`src/rtl/text_link_pkg.sv`:
```
// Shared definitions for the text-link receive path: symbol width, receiver states
// and the parity helper used by the deserializer.
package text_link_pkg;

  localparam int SYM_W = 7;

  typedef enum logic [2:0] {
    IDLE      = 3'd0,
    START     = 3'd1,
    DATA      = 3'd2,
    PARITY    = 3'd3,
    STOP      = 3'd4,
    WAIT_HIGH = 3'd5
  } rx_state_t;

  localparam logic PARITY_EVEN = 1'b1;

  // Parity bit that makes d plus the bit an even number of ones.
  function automatic logic even_par(input logic [SYM_W-1:0] d);
    return ^d;
  endfunction

endpackage

```
`src/rtl/sym_fifo.sv`:
```
// Show-ahead symbol FIFO. The level is held explicitly (0..DEPTH) and a push
// while full is accepted only when a pop happens on the same edge.
module sym_fifo
  import text_link_pkg::*;
#(
  parameter int DEPTH = 4,
  parameter int W     = SYM_W
) (
  input  logic                     clk,
  input  logic                     rst,
  input  logic                     push,
  input  logic [W-1:0]             din,
  input  logic                     pop,
  output logic [W-1:0]             dout,
  output logic [$clog2(DEPTH):0]   level,
  output logic                     full,
  output logic                     empty,
  output logic                     push_rej
);

  localparam int AW = $clog2(DEPTH);

  logic [W-1:0]  mem_q [DEPTH];
  logic [AW-1:0] wr_q, rd_q;
  logic [AW:0]   level_q;
  logic          pop_eff, push_ok;

  assign empty    = (level_q == '0);
  assign full     = (level_q == (AW+1)'(DEPTH));
  assign pop_eff  = pop && !empty;
  assign push_ok  = push && (!full || pop_eff);
  assign push_rej = push && !push_ok;
  assign level    = level_q;
  assign dout     = empty ? '0 : mem_q[rd_q];

  always_ff @(posedge clk) begin
    if (push_ok) mem_q[wr_q] <= din;
  end

  always_ff @(posedge clk or posedge rst) begin
    if (rst) begin
      wr_q    <= '0;
      rd_q    <= '0;
      level_q <= '0;
    end else begin
      if (push_ok) wr_q <= wr_q + AW'(1);
      if (pop_eff) rd_q <= rd_q + AW'(1);
      case ({push_ok, pop_eff})
        2'b10:   level_q <= level_q + (AW+1)'(1);
        2'b01:   level_q <= level_q - (AW+1)'(1);
        default: level_q <= level_q;
      endcase
    end
  end

endmodule

```
`src/rtl/symbol_deserializer.sv`:
```
// Serial receive front-end: synchronizes rx_bit, recovers start/7 data/parity/stop
// frames at mid-bit, flags parity and framing errors, and buffers good codes.
module symbol_deserializer
  import text_link_pkg::*;
#(
  parameter int CLKS_PER_BIT = 16,
  parameter int FIFO_DEPTH   = 4
) (
  input  logic                          clk,
  input  logic                          rst,
  input  logic                          rx_bit,
  output logic [SYM_W-1:0]              out_code,
  output logic                          out_valid,
  input  logic                          out_ready,
  output logic [$clog2(FIFO_DEPTH):0]   fifo_level,
  output logic                          parity_err,
  output logic                          frame_err,
  output logic                          overflow
);

  localparam int            CW        = $clog2(CLKS_PER_BIT);
  localparam logic [CW-1:0] HALF_LAST = CW'(CLKS_PER_BIT/2 - 1);
  localparam logic [CW-1:0] FULL_LAST = CW'(CLKS_PER_BIT - 1);

  rx_state_t        state_q, state_d;
  logic             rx_m_q, rx_s_q;
  logic [CW-1:0]    cnt_q, cnt_d;
  logic [SYM_W-1:0] shift_q, shift_d;
  logic [2:0]       bit_q, bit_d;
  logic             par_ok_q, par_ok_d;
  logic             pe_q, pe_d, fe_q, fe_d, ov_q;
  logic             push, push_rej, fifo_full, fifo_empty;

  always_comb begin
    state_d  = state_q;
    cnt_d    = cnt_q + CW'(1);
    shift_d  = shift_q;
    bit_d    = bit_q;
    par_ok_d = par_ok_q;
    push     = 1'b0;
    pe_d     = 1'b0;
    fe_d     = 1'b0;
    case (state_q)
      IDLE: begin
        cnt_d = '0;
        if (!rx_s_q) state_d = START;
      end
      START: begin
        // After the half-bit wait, counting a full bit lands on each bit centre.
        if (cnt_q == HALF_LAST) begin
          cnt_d = '0;
          bit_d = '0;
          state_d = rx_s_q ? IDLE : DATA;
        end
      end
      DATA: begin
        if (cnt_q == FULL_LAST) begin
          cnt_d   = '0;
          shift_d = {rx_s_q, shift_q[SYM_W-1:1]};
          bit_d   = bit_q + 3'd1;
          if (bit_q == 3'd6) state_d = PARITY;
        end
      end
      PARITY: begin
        if (cnt_q == FULL_LAST) begin
          cnt_d    = '0;
          par_ok_d = ((even_par(shift_q) ^ rx_s_q) == 1'b0) ? PARITY_EVEN : ~PARITY_EVEN;
          state_d  = STOP;
        end
      end
      STOP: begin
        if (cnt_q == FULL_LAST) begin
          cnt_d = '0;
          if (!rx_s_q) begin
            fe_d    = 1'b1;
            pe_d    = (par_ok_q != PARITY_EVEN);
            state_d = WAIT_HIGH;
          end else if (par_ok_q != PARITY_EVEN) begin
            pe_d    = 1'b1;
            state_d = IDLE;
          end else begin
            push    = 1'b1;
            state_d = IDLE;
          end
        end
      end
      WAIT_HIGH: begin
        cnt_d = '0;
        if (rx_s_q) state_d = IDLE;
      end
      default: begin
        cnt_d   = '0;
        state_d = IDLE;
      end
    endcase
  end

  always_ff @(posedge clk or posedge rst) begin
    if (rst) begin
      rx_m_q   <= 1'b1;
      rx_s_q   <= 1'b1;
      state_q  <= IDLE;
      cnt_q    <= '0;
      shift_q  <= '0;
      bit_q    <= '0;
      par_ok_q <= PARITY_EVEN;
      pe_q     <= 1'b0;
      fe_q     <= 1'b0;
      ov_q     <= 1'b0;
    end else begin
      rx_m_q   <= rx_bit;
      rx_s_q   <= rx_m_q;
      state_q  <= state_d;
      cnt_q    <= cnt_d;
      shift_q  <= shift_d;
      bit_q    <= bit_d;
      par_ok_q <= par_ok_d;
      pe_q     <= pe_d;
      fe_q     <= fe_d;
      ov_q     <= push_rej;
    end
  end

  sym_fifo #(.DEPTH(FIFO_DEPTH), .W(SYM_W)) u_fifo (
    .clk      (clk),
    .rst      (rst),
    .push     (push),
    .din      (shift_q),
    .pop      (out_ready),
    .dout     (out_code),
    .level    (fifo_level),
    .full     (fifo_full),
    .empty    (fifo_empty),
    .push_rej (push_rej)
  );

  assign out_valid  = !fifo_empty;
  assign parity_err = pe_q;
  assign frame_err  = fe_q;
  assign overflow   = ov_q;

endmodule
```
`config.mk`:
```
export PLATFORM = ihp-sg13g2
export DESIGN_NAME = symbol_deserializer
export DESIGN_NICKNAME = d
export VERILOG_FILES = /design/src/rtl/text_link_pkg.sv /design/src/rtl/sym_fifo.sv /design/src/rtl/symbol_deserializer.sv
export SDC_FILE = /design/constraint.sdc
export NUM_CORES = 1
export LEC_CHECK = 0
export BUFFER_PORTS_ARGS = -buffer_cell sg13g2_buf_2
export CORE_MARGIN = 24
export CORE_UTILIZATION = 59
export DETAILED_ROUTE_END_ITERATION = 8
export PLACE_DENSITY = 0.8
export SYNTH_ARGS = -nofsm -noshare
export SYNTH_HDL_FRONTEND = slang
export SYNTH_HIERARCHICAL = 1
export SYNTH_SLANG_ARGS = --single-unit
```
`constraint.sdc`:
```
create_clock -name clk -period 2.15 [get_ports clk]
set_clock_uncertainty 0.15 [all_clocks]
set_input_delay 0.43 -clock clk [delete_from_list [all_inputs] [get_ports clk]]
set_output_delay 0.43 -clock clk [all_outputs]
set_load 0.01 [all_outputs]
```
# Word level (Yosys, flattened, before mapping)

Memory sizes are Yosys's and may differ from the RTL's.
Index checks and enable logic that the tools add are counted.

$mul: 0
Shift operators: 0
Equality and inequality tests: 18
Divide/modulo/power cells: 0
Reductions and logical operators: 17
Bitwise logic cells: 2
Muxes and demuxes: 32
Order comparisons: 0
Add/sub/neg operators: 6

Operators with widths:

| cell                                                                  | count |
|---|---|
| 3-bit 2-to-1 mux                                                      | 10 |
| 3-bit case mux with 6 select lines                                    | 1 |
| 1-bit 2-to-1 mux                                                      | 14 |
| 2-bit != test, second input constant                                  | 7 |
| 3-bit equality test, second input constant                            | 4 |
| 3-bit case mux with 2 select lines                                    | 2 |
| 4-bit 2-to-1 mux                                                      | 2 |
| 4-bit case mux with 2 select lines                                    | 1 |
| 7-bit 2-to-1 mux                                                      | 1 |
| 7-bit AND reduction                                                   | 1 |
| 7-bit parity                                                          | 1 |
| 3-bit by 1-bit adder with 3-bit output, second input constant         | 2 |
| 3-bit by 2-bit equality test with 1-bit output, second input constant | 2 |
| 3-bit zero test                                                       | 2 |
| 2-bit by 1-bit adder with 2-bit output, second input constant         | 2 |
| 4-bit by 1-bit adder with 4-bit output, second input constant         | 1 |
| 4-bit by 3-bit equality test with 1-bit output, second input constant | 1 |
| 4-bit equality test, second input constant                            | 1 |
| 2-bit AND reduction                                                   | 2 |
| 2-bit nonzero test                                                    | 2 |
| 3-bit by 1-bit equality test with 1-bit output, second input constant | 1 |
| 1-bit logical AND                                                     | 3 |
| 1-bit zero test                                                       | 3 |
| 3-bit AND reduction                                                   | 1 |
| other kinds (8)                                                       | 8 |

Output and inout bits: 14
Memories: 1
Bits in writable memories: 28
Input port bits: 4
Word-level logic and storage cells: 89
Latch bits: 0
ROM bits: 0
Register bits: 30

Memory list:

| memory       | depth | bits a word | read ports | clocked after memory_dff | write ports | RTL line       | source |
|---|---|---|---|---|---|---|---|
| u_fifo.mem_q | 4     | 7           | 1          | 0                        | 1           | sym_fifo.sv:23 | `logic [W-1:0] mem_q [DEPTH];` |

# Longest topological paths before layout

Gate-level depths: netlist of run 1.

Word-level depth: 7
Gate-level depth with buffers: 10
Gate-level depth less buffers: 8

# Hierarchy

The synthesis of run 1 kept the hierarchy.

By module, submodules not included:

| module              | times used | area an instance (µm²) | seq. area each (µm²) | cells each |
|---|---|---|---|---|
| sym_fifo            | 1          | 3100.8                 | 1714.6               | 124 |
| symbol_deserializer | 1          | 2010.3                 | 1126.7               | 110 |

# Least setup slack after synthesis of run 1

OpenSTA, ideal clock, no wires.

Path type: flip-flop to flip-flop
From: register cnt_q[0]
To: memory u_fifo/mem_q[2][6] (netlist bit)
Data required time: 1878 ps
Setup slack: 357 ps
Library setup time: 122 ps
Cell stages (with the launch flop): 9
Arrival time: 1521 ps
Period minus slack after synthesis: 1793 ps
Path buffers: 1
Cell sequence: dfrbpq_1 nand4_1 nor3_1 inv_1 nor3_1 buf_8 inv_1 nor4_2 mux2_1

Longest elaborated chain between the ends: 6

RTL lines:

| what                                   | RTL line                   | source |
|---|---|---|
| start, declared                        | symbol_deserializer.sv:27  | `logic [CW-1:0] cnt_q, cnt_d;` |
| start signal, assigned                 | symbol_deserializer.sv:114 | `cnt_q <= cnt_d;` |
| 4-bit equality test                    | symbol_deserializer.sv:72  | `if (cnt_q == FULL_LAST) begin` |
| 1-bit 2-to-1 mux                       | symbol_deserializer.sv:72  |  |
| 1-bit 2-to-1 mux                       | symbol_deserializer.sv:43  | `case (state_q)` |
| named net push                         | symbol_deserializer.sv:32  | `logic push, push_rej, fifo_full, fifo_empty;` |
| 1-bit logical AND                      | sym_fifo.sv:31             | `assign push_ok = push && (!full \|\| pop_eff);` |
| 1-bit 2-to-1 mux                       | sym_fifo.sv:37             | `if (push_ok) mem_q[wr_q] <= din;` |
| 1-bit 2-to-1 mux (not written as such) | sym_fifo.sv:37             |  |
| end, declared                          | sym_fifo.sv:23             |  |

The timed path passes the listed nets, and every way through them passes these cells.

# Worst setup path in the final report of run 1

From: register u_fifo.rd_q[0]
To: output port out_code[5]

Longest elaborated chain between the ends: 2

RTL lines:

| what                   | RTL line                  | source |
|---|---|---|
| start, declared        | sym_fifo.sv:24            | `logic [AW-1:0] wr_q, rd_q;` |
| start signal, assigned | sym_fifo.sv:47            | `if (pop_eff) rd_q <= rd_q + AW'(1);` |
| memory 4 x 7 bit       | --                        |  |
| 7-bit 2-to-1 mux       | sym_fifo.sv:34            | `assign dout = empty ? '0 : mem_q[rd_q];` |
| end, declared          | symbol_deserializer.sv:12 | `output logic [SYM_W-1:0] out_code,` |

Every way passes these cells.

==> results of run 1 <==
final cells by class:
class | count | area [um2]
flip-flops and latches | 58 | 2841
fillers | 344 | 2212
inverters | 15 | 81.65
clock buffers | 17 | 391.9
clock inverters | 6 | 32.66
repair buffers | 31 | 255.8
tie cells | 28 | 203.2
multi-input cells | 150 | 2036
registers in the layout, indices dropped and copies added, names as in the netlist:
register / flops
u_fifo/mem_q: 28
shift_q: 7
cnt_q: 4
bit_q: 3
state_q: 3
u_fifo/level: 3
u_fifo/rd_q: 2
u_fifo/wr_q: 2
frame_err: 1
overflow: 1
par_ok_q: 1
parity_err: 1
rx_m_q: 1
rx_s_q: 1
report_power, final:
part,switching (mW),internal [mW]
clock network,0.307,0.567
logic,0.135,0.250
registers,0.121,1.59
total,0.562,2.40
layer usage:
layer	vias up	share of wire, %	global-route usage (%)
Metal1	978	-	-
Metal2	783	50	12.62
Metal3	20	48	9.506
Metal4	0	2.1	0
Metal5	-	0	0
through the flow:
stage / power [mW] / utilization (%)
after floorplan: 2.029 / -
after global placement: 2.099 / 67.27
after detailed placement: 2.106 / 67.27
after CTS: 2.986 / 72.54
after global routing: 3.088 / 72.54
final: 2.966 / 72.54
worst reg2reg max path, stage delays in order (launching register included):
cell and delay [ps]:
dfrbpq_1 230, nand4_1 150, nor3_1 160, inv_1 70
nor3_1 150, nand2_1 160, nor3_2 100, buf_1 250
mux2_1 220
final timing paths:
path	from	end	slack, ps
worst min-delay path	rx_m_q	rx_s_q	40
max in group asynchronous	rst	shift_q[3]	1270
worst max register to register	cnt_q[1]	u_fifo/mem_q[3][5]	390
worst min register to register	rx_m_q	rx_s_q	40
worst max-delay path	u_fifo/rd_q[0]	out_code[5]	320
min in group asynchronous	rst	rx_s_q	270
==> flow_metrics.env, run 1 <==
export IMPL_tightest_slew_ps=399.8
export IMPL_drc=0
export IMPL_yosysWarningCount=4
export IMPL_fin_crit_sh_pct=85.35
export IMPL_routed_via_count=1781
export IMPL_placement_io_buffers=17
export IMPL_leakagePower_nw=175.1
export IMPL_firstDrtPassIters=4
export IMPL_drv_fanout=1
export IMPL_end_kind="output pin"
export IMPL_synthCells=233
export IMPL_gr_usage_all_layers_pct=5.453
export IMPL_die_y_um=141.0
export IMPL_syn2layout_area_growth_pct=14.47
export IMPL_ant_nets=0
export IMPL_grt_ovfl_total=0
export IMPL_fin_cells=305
export IMPL_nWellTaps=0
export IMPL_crit_path_max_fanout=8
export IMPL_hold_violations=0
export IMPL_diodes=0
export IMPL_synth_avg_cell_area_um2=21.91
export IMPL_path_cells="mux4_1 > nor2b_1 > buf_2"
export IMPL_r2r_cells=8
export IMPL_cts_resized=0
export IMPL_layout_setup_ws_ps=315.1
export IMPL_viasPerCell=5.839
export IMPL_critPathKind="flop to output pin"
export IMPL_power_density_nw_per_um2=507.7
export IMPL_clk_pin_slew_ps=30
export IMPL_cpMaxStageDelayCell="dfrbpq_1"
export IMPL_die_x_um=141.0
export IMPL_pin_count=18
export IMPL_clkSinkCount=58
export IMPL_slew_headroom_pct=84.05
export IMPL_place_area_um2=5418
export IMPL_max_freq_mhz=545.0
export IMPL_htree_levels=4
export IMPL_grt_first_pass_wirelength_um=11740
export IMPL_critPathLaunchType="flop"
export IMPL_finalSetupViolations=0
export IMPL_grt_pass1_vias=1870
export IMPL_metal4_length_um=150
export IMPL_final_common_cell="dfrbpq_1"
export IMPL_fin_crit_ps=1835
export IMPL_clock_latency_ps=330
export IMPL_dp_slack_ps=417.2
export IMPL_hpwlAfterDp_um=5105
export IMPL_min_path_cells=0
export IMPL_cts_tree="built"
export IMPL_die_area_um2=19880
export IMPL_dr_first_iter_drc_count=87
export IMPL_min_path_type="flop to flop"
export IMPL_grt_setup_unrepaired="no"
export IMPL_clock_tree_root_cell="buf_4"
export IMPL_irDropWorstVdd_uv=4260
export IMPL_antenna_found_initial=0
export IMPL_violations="fanout limit"
export IMPL_grt_max_degree=17
export IMPL_cp_num_buf_inv=1
export IMPL_clock_path_buffers=2
export IMPL_worstSetupPathDepth=3
export IMPL_tns_ps=0
export IMPL_max_cap_viol_count=0
export IMPL_cts_hold_buffers=0
export IMPL_cts_buffers=17
export IMPL_gp_congestion=0.4920
export IMPL_layout_drive_gt1_share_pct=13.44
export IMPL_cp_required_ps=1570
export IMPL_critical_path_arrival_ps=1250
export IMPL_fp_row_count=23
export IMPL_synth_area_um2=5104
export IMPL_run_status="finished with violations"
export IMPL_crit_family="flip-flops"
export IMPL_nNetsFinal=305
export IMPL_postCtsSetupBuffers=0
export IMPL_wl_metal2_um=3577
export IMPL_hold_slack_ps=41.74
export IMPL_dp_cells=282
export IMPL_start_util_pct=63.37
export IMPL_final_cell_mix="58 x dfrbpq_1, 36 x mux2_1, 28 x tiehi"
export IMPL_fin_area_um2=5842
export IMPL_dr_wl_metal3_um=3404
export IMPL_wl_per_cell_um=23.38
export IMPL_max_stage_delay_ps=430
export IMPL_drv_slew=0
export IMPL_routed_wl_um=7131
export IMPL_core_um2=8054
No activity file was read; power rests on OpenSTA's default activity.
==> run 2, diff against run 1 <==
==> constraint.sdc (replaced) <==
create_clock -name clk -period 2.15 [get_ports clk]
set_clock_uncertainty 0.15 [all_clocks]
set_input_delay 0.215 -clock clk [delete_from_list [all_inputs] [get_ports clk]]
set_output_delay 0.215 -clock clk [all_outputs]
set_load 0.01 [all_outputs]
==> run 2 against run 1 <==
Net effect:
- the flow still finishes with violations (fanout limit)
- worst hold slack gained 1.7 ps
- via count shrank 0.22%
- sequential share of layout area shrank 0.23 points
- cell count grew 0.33%
- largest power group unchanged
- highest routed layer unchanged
==> flow_metrics.env, run 2 (synthesis results as in run 1) <==
export IMPL_run_status="finished with violations"
export IMPL_violations="fanout limit"
export IMPL_largest_register="u_fifo/mem_q"
export IMPL_syn2layout_area_growth_pct=15.00
export IMPL_firstDrtPassIters=4
export IMPL_grt_setup_unrepaired="no"
export IMPL_reg_top3="u_fifo/mem_q (28), shift_q (7), cnt_q (4)"
export IMPL_crit_path_max_fanout=7
export IMPL_fin_area_um2=5870
export IMPL_max_freq_mhz=570.6
export IMPL_core_um2=8054
export IMPL_viasPerCell=5.807
export IMPL_dp_cells=281
export IMPL_cts_resized=0
export IMPL_cts_buffers=17
export IMPL_clock_tree_root_cell="buf_4"
export IMPL_min_delay_start="rx_m_q"
export IMPL_routed_wl_um=7272
export IMPL_end_kind="flop"
export IMPL_fin_crit_sh_pct=81.51
export IMPL_wl_metal2_um=3893
export IMPL_cts_tree="built"
export IMPL_fin_crit_ps=1753
export IMPL_ant_nets=0
export IMPL_holdPathEnd="rx_s_q"
export IMPL_drv_fanout=1
export IMPL_clk_pin_slew_ps=30
export IMPL_leakagePower_nw=175.5
export IMPL_min_path_type="flop to flop"
export IMPL_drc=0
export IMPL_dr_first_iter_drc_count=132
export IMPL_fin_cells=306
export IMPL_layout_drive_gt1_share_pct=13.73
export IMPL_r2r_cells=7
export IMPL_clkSinkCount=58
export IMPL_wl_per_cell_um=23.76
export IMPL_placement_io_buffers=17
export IMPL_critPathKind="flop to flop"
export IMPL_place_area_um2=5412
export IMPL_slew_headroom_pct=85.56
export IMPL_metal4_length_um=10
export IMPL_power_density_nw_per_um2=505.7
export IMPL_pin_count=18
export IMPL_r2r_setup_slack_ps=400
export IMPL_grt_pass1_vias=1927
export IMPL_die_area_um2=19880
export IMPL_antenna_found_initial=0
export IMPL_largest_register_ffs=28
export IMPL_grt_max_degree=17
export IMPL_cp_required_ps=2210
export IMPL_postCtsSetupBuffers=0
export IMPL_hpwlAfterDp_um=5419
export IMPL_nWellTaps=0
export IMPL_gp_congestion=0.4914
export IMPL_max_cap_viol_count=0
export IMPL_fp_row_count=23
export IMPL_min_path_cells=0
export IMPL_htree_levels=4
export IMPL_finalSetupViolations=0
export IMPL_hold_slack_ps=43.46
export IMPL_tightest_slew_ps=361.9
export IMPL_clock_latency_ps=330
export IMPL_r2r_start="cnt_q[1]"
export IMPL_diodes=0
export IMPL_start_util_pct=63.37
export IMPL_critPathLaunchType="flop"
export IMPL_die_x_um=141.0
export IMPL_irDropWorstVdd_uv=5286
export IMPL_hold_violations=0
export IMPL_clock_path_buffers=2
export IMPL_tns_ps=0
export IMPL_top_layer="Metal4"
export IMPL_grt_first_pass_wirelength_um=12070
export IMPL_final_common_cell="dfrbpq_1"
export IMPL_dr_wl_metal3_um=3368
export IMPL_reg2reg_to="u_fifo/mem_q[1][2]"
export IMPL_die_y_um=141.0
export IMPL_grt_ovfl_total=0
export IMPL_routed_via_count=1777
export IMPL_drv_slew=0
export IMPL_final_cell_mix="58 x dfrbpq_1, 36 x mux2_1, 28 x tiehi"
export IMPL_gr_usage_all_layers_pct=5.524
export IMPL_nNetsFinal=306
export IMPL_critical_path_arrival_ps=1810
## run 2: how the worst max path moves through the flow
| stage | start | to |
|---|---|---|
| floorplan | cnt_q[0] | u_fifo/mem_q[2][6] |
| global placement | cnt_q[1] | u_fifo/mem_q[2][4] |
| detailed placement | cnt_q[1] | u_fifo/mem_q[1][2] |
| CTS | cnt_q[1] | u_fifo/mem_q[1][2] |
| global route | cnt_q[3] | u_fifo/mem_q[1][1] |
| finish | cnt_q[1] | u_fifo/mem_q[1][2] |
## run 2: critical path, stage by stage, from the launching register on
cell and delay (ps):
dfrbpq_1 230, nand4_1 160, nor3_1 160, inv_1 70, nor3_1 150, nand2_1 150, nor3_2 310, mux2_1 240
## run 2: report_power, final
group          internal [mW]  switching, mW
Sequential              1.59          0.115
Clock                  0.567          0.297
Combinational          0.251          0.152
Total                   2.40          0.564
## run 2: cell type report
| type | instances | area (um2) |
|---|---|---|
| multi-input cells | 150 | 2036 |
| clock buffers | 17 | 391.9 |
| flip-flops and latches | 58 | 2841 |
| clock inverters | 6 | 32.66 |
| inverters | 15 | 81.65 |
| tie cells | 28 | 203.2 |
| fillers | 332 | 2185 |
| repair buffers | 32 | 283.0 |
## run 2: what timing repair did
item,CTS,global route
endpoints found under the setup margin,0,0
hold endpoints to repair,2,0
hold buffers,2,0
## run 2: per-stage QoR
stage          util (%)  power (mW)  worst slack (ps)
3_3_place_gp      67.20       2.099             451.1
6_report          72.88       2.969             397.5
5_1_grt           72.88       3.077             200.9
3_5_place_dp      67.20       2.112             417.6
4_1_cts           72.88       2.980             407.4
2_1_floorplan         -       2.029             356.9
## run 2: routing by layer
metal,global-route usage (%),vias up
Metal1,-,983
Metal2,13.30,788
Metal3,9.237,6
Metal4,0,0
Metal5,0,-
==> run 3, diff against run 2 <==
- ABC_AREA: default -> 1
- CORE_UTILIZATION: 59 -> 60
- PLACE_DENSITY: 0.8 -> 0.81
- clock period: 2.15 -> 1.7 ns (I/O delays scaled with it)
==> run 3 against run 2 <==
Net effect:
- the flow still finishes with violations (fanout limit)
- core utilization down 0.91 points
- global-route usage up 0.60 points
- routed wire length up 14%
- non-clock buffer count up 8
- largest power group unchanged
- die area up 0.38%
- combinational power up 95%
- cell count up 33%
- critical path type unchanged
- first-iteration DRC count up 0.76%
- worst setup slack worse by 290 ps
- area after synthesis up 2.3%
- register-to-register slack worse by 290 ps
==> flow_metrics.env, run 3 <==
export IMPL_tightest_slew_ps=254.5
export IMPL_die_area_um2=19960
export IMPL_synthCells=326
export IMPL_dp_cells=380
export IMPL_critPathLaunchType="flop"
export IMPL_grt_pass1_vias=2225
export IMPL_drc=0
export IMPL_largest_register="u_fifo/mem_q"
export IMPL_die_x_um=141.3
export IMPL_antenna_found_initial=0
export IMPL_path_common_cell="nand3_1"
export IMPL_cp_required_ps=1740
export IMPL_syn2layout_area_growth_pct=16.48
export IMPL_reg_top3="u_fifo/mem_q (28), shift_q (7), cnt_q (4)"
export IMPL_final_cell_mix="64 x nand2_1, 58 x dfrbpq_1, 42 x inv_1"
export IMPL_wl_per_cell_um=20.35
export IMPL_post_route_util_pct=71.97
export IMPL_cpMaxStageDelayCell="dfrbpq_1"
export IMPL_synth_area_um2=5220
export IMPL_die_y_um=141.3
export IMPL_fp_row_count=24
export IMPL_clk_pin_slew_ps=30
export IMPL_clock_latency_ps=330
export IMPL_drv_fanout=1
export IMPL_run_status="finished with violations"
export IMPL_firstDrtPassIters=4
export IMPL_grt_max_degree=17
export IMPL_path_cells="inv_1 > nand3_1 > inv_1 > nand3_1 > nor3_2 > nand2_2 > inv_2 > nand3_1 > buf_1 > o21ai_1"
export IMPL_multi_input_area_um2=2036
export IMPL_hpwlAfterDp_um=6224
export IMPL_diodes=0
export IMPL_violations="fanout limit"
export IMPL_clock_tree_root_cell="buf_4"
export IMPL_finalSetupViolations=0
export IMPL_crit_path_max_fanout=8
export IMPL_r2r_start="state_q[0]"
export IMPL_core_um2=8448
export IMPL_start_util_pct=61.79
export IMPL_yosysWarningCount=4
export IMPL_grt_ovfl_total=0
export IMPL_area_sequential_um2=2841
export IMPL_clkSinkCount=58
export IMPL_fin_crit_sh_pct=93.91
export IMPL_max_stage_delay_ps=220
export IMPL_max_cap_viol_count=0
export IMPL_synth_avg_cell_area_um2=16.01
export IMPL_min_path_type="flop to flop"
export IMPL_grt_first_pass_wirelength_um=13410
export IMPL_crit_family="simple AND/OR/NAND/NOR gates"
export IMPL_fin_cells=408
export IMPL_gp_congestion=0.5042
export IMPL_critPathKind="flop to flop"
export IMPL_end_kind="flop"
export IMPL_htree_levels=4
export IMPL_hold_violations=0
export IMPL_power_density_nw_per_um2=653.0
export IMPL_placement_io_buffers=17
export IMPL_clock_path_buffers=2
export IMPL_cp_num_buf_inv=4
export IMPL_routed_wl_um=8304
export IMPL_layout_drive_gt1_share_pct=14.46
export IMPL_final_common_cell="nand2_1"
export IMPL_cp_startpoint="state_q[0]"
export IMPL_dr_first_iter_drc_count=133
export IMPL_slew_headroom_pct=89.85
export IMPL_ant_nets=0
export IMPL_viasPerCell=5.632
export IMPL_gr_usage_all_layers_pct=6.125
export IMPL_min_delay_start="rx_m_q"
export IMPL_leakagePower_nw=180.8
export IMPL_max_freq_mhz=626.4
export IMPL_fin_crit_ps=1596
export IMPL_routed_via_count=2298
export IMPL_num_fill_cells=390
export IMPL_critical_path_arrival_ps=1640
export IMPL_pin_count=18
export IMPL_largest_register_ffs=28
export IMPL_cts_buffers=17
export IMPL_irDropWorstVdd_uv=4792
export IMPL_nNetsFinal=408
export IMPL_cts_tree="built"
export IMPL_nWellTaps=0
export IMPL_drv_slew=0
==> run 3: metal layers <==
metal	track usage [%]	vias up	wire length (um)
Metal5	0	-	0
Metal4	0	0	223
Metal1	-	1228	-
Metal2	15.84	1022	4366
Metal3	9.411	48	3715
==> run 3: metrics by stage <==
stage / cell area [um2] / power (mW) / setup WS, ps / setup TNS (ps) / hold WS (ps)
2_1_floorplan: 5416 / 2.608 / 234.4 / 0 / 33.58
3_3_place_gp: 5577 / 2.850 / 132.9 / 0 / 36.70
3_5_place_dp: 5577 / 2.871 / 6.541 / 0 / 36.14
4_1_cts: 6051 / 3.988 / 2.874 / 0 / 43.88
5_1_grt: 6080 / 4.163 / -19.33 / -38.23 / 44.49
6_report: 6080 / 3.970 / 103.5 / 0 / 42.94
==> run 3: worst paths after layout <==
path | endpoint | slack, ps | depth (start not counted)
setup / recovery | u_fifo/mem_q[0][2] | 100 | 10
hold / removal | rx_s_q | 40 | 0
setup reg to reg | u_fifo/mem_q[0][2] | 100 | 10
hold reg to reg | rx_s_q | 40 | 0
max in group asynchronous | state_q[2] | 730 | 4
min in group asynchronous | bit_q[1] | 370 | 3
==> run 3: cell type report <==
type | instances | area share (%)
flip-flops and latches | 58 | 46.73
multi-input cells | 220 | 33.48
clock buffers | 17 | 6.446
repair buffers | 40 | 5.879
inverters | 39 | 3.581
tie cells | 28 | 3.342
clock inverters | 6 | 0.5372
==> run 3: repair_timing <==
item	4_1_cts	5_1_grt
setup buffers	0	2
hold buffers	3	0
setup endpoints to repair	0	25
hold endpoints to repair	6	0
resized for setup	0	5
==> run 3: worst register-to-register path: stages (launching register included) <==
cell,delay [ps]
dfrbpq_1,220
inv_1,80
nand3_1,110
inv_1,60
nand3_1,110
nor3_2,170
nand2_2,120
inv_2,50
nand3_1,100
buf_1,160
o21ai_1,120
==> run 3: report_power, final <==
part | switching [mW] | internal, mW
Clock | 0.391 | 0.717
Sequential | 0.0681 | 2.01
Combinational | 0.490 | 0.296
Total | 0.948 | 3.02
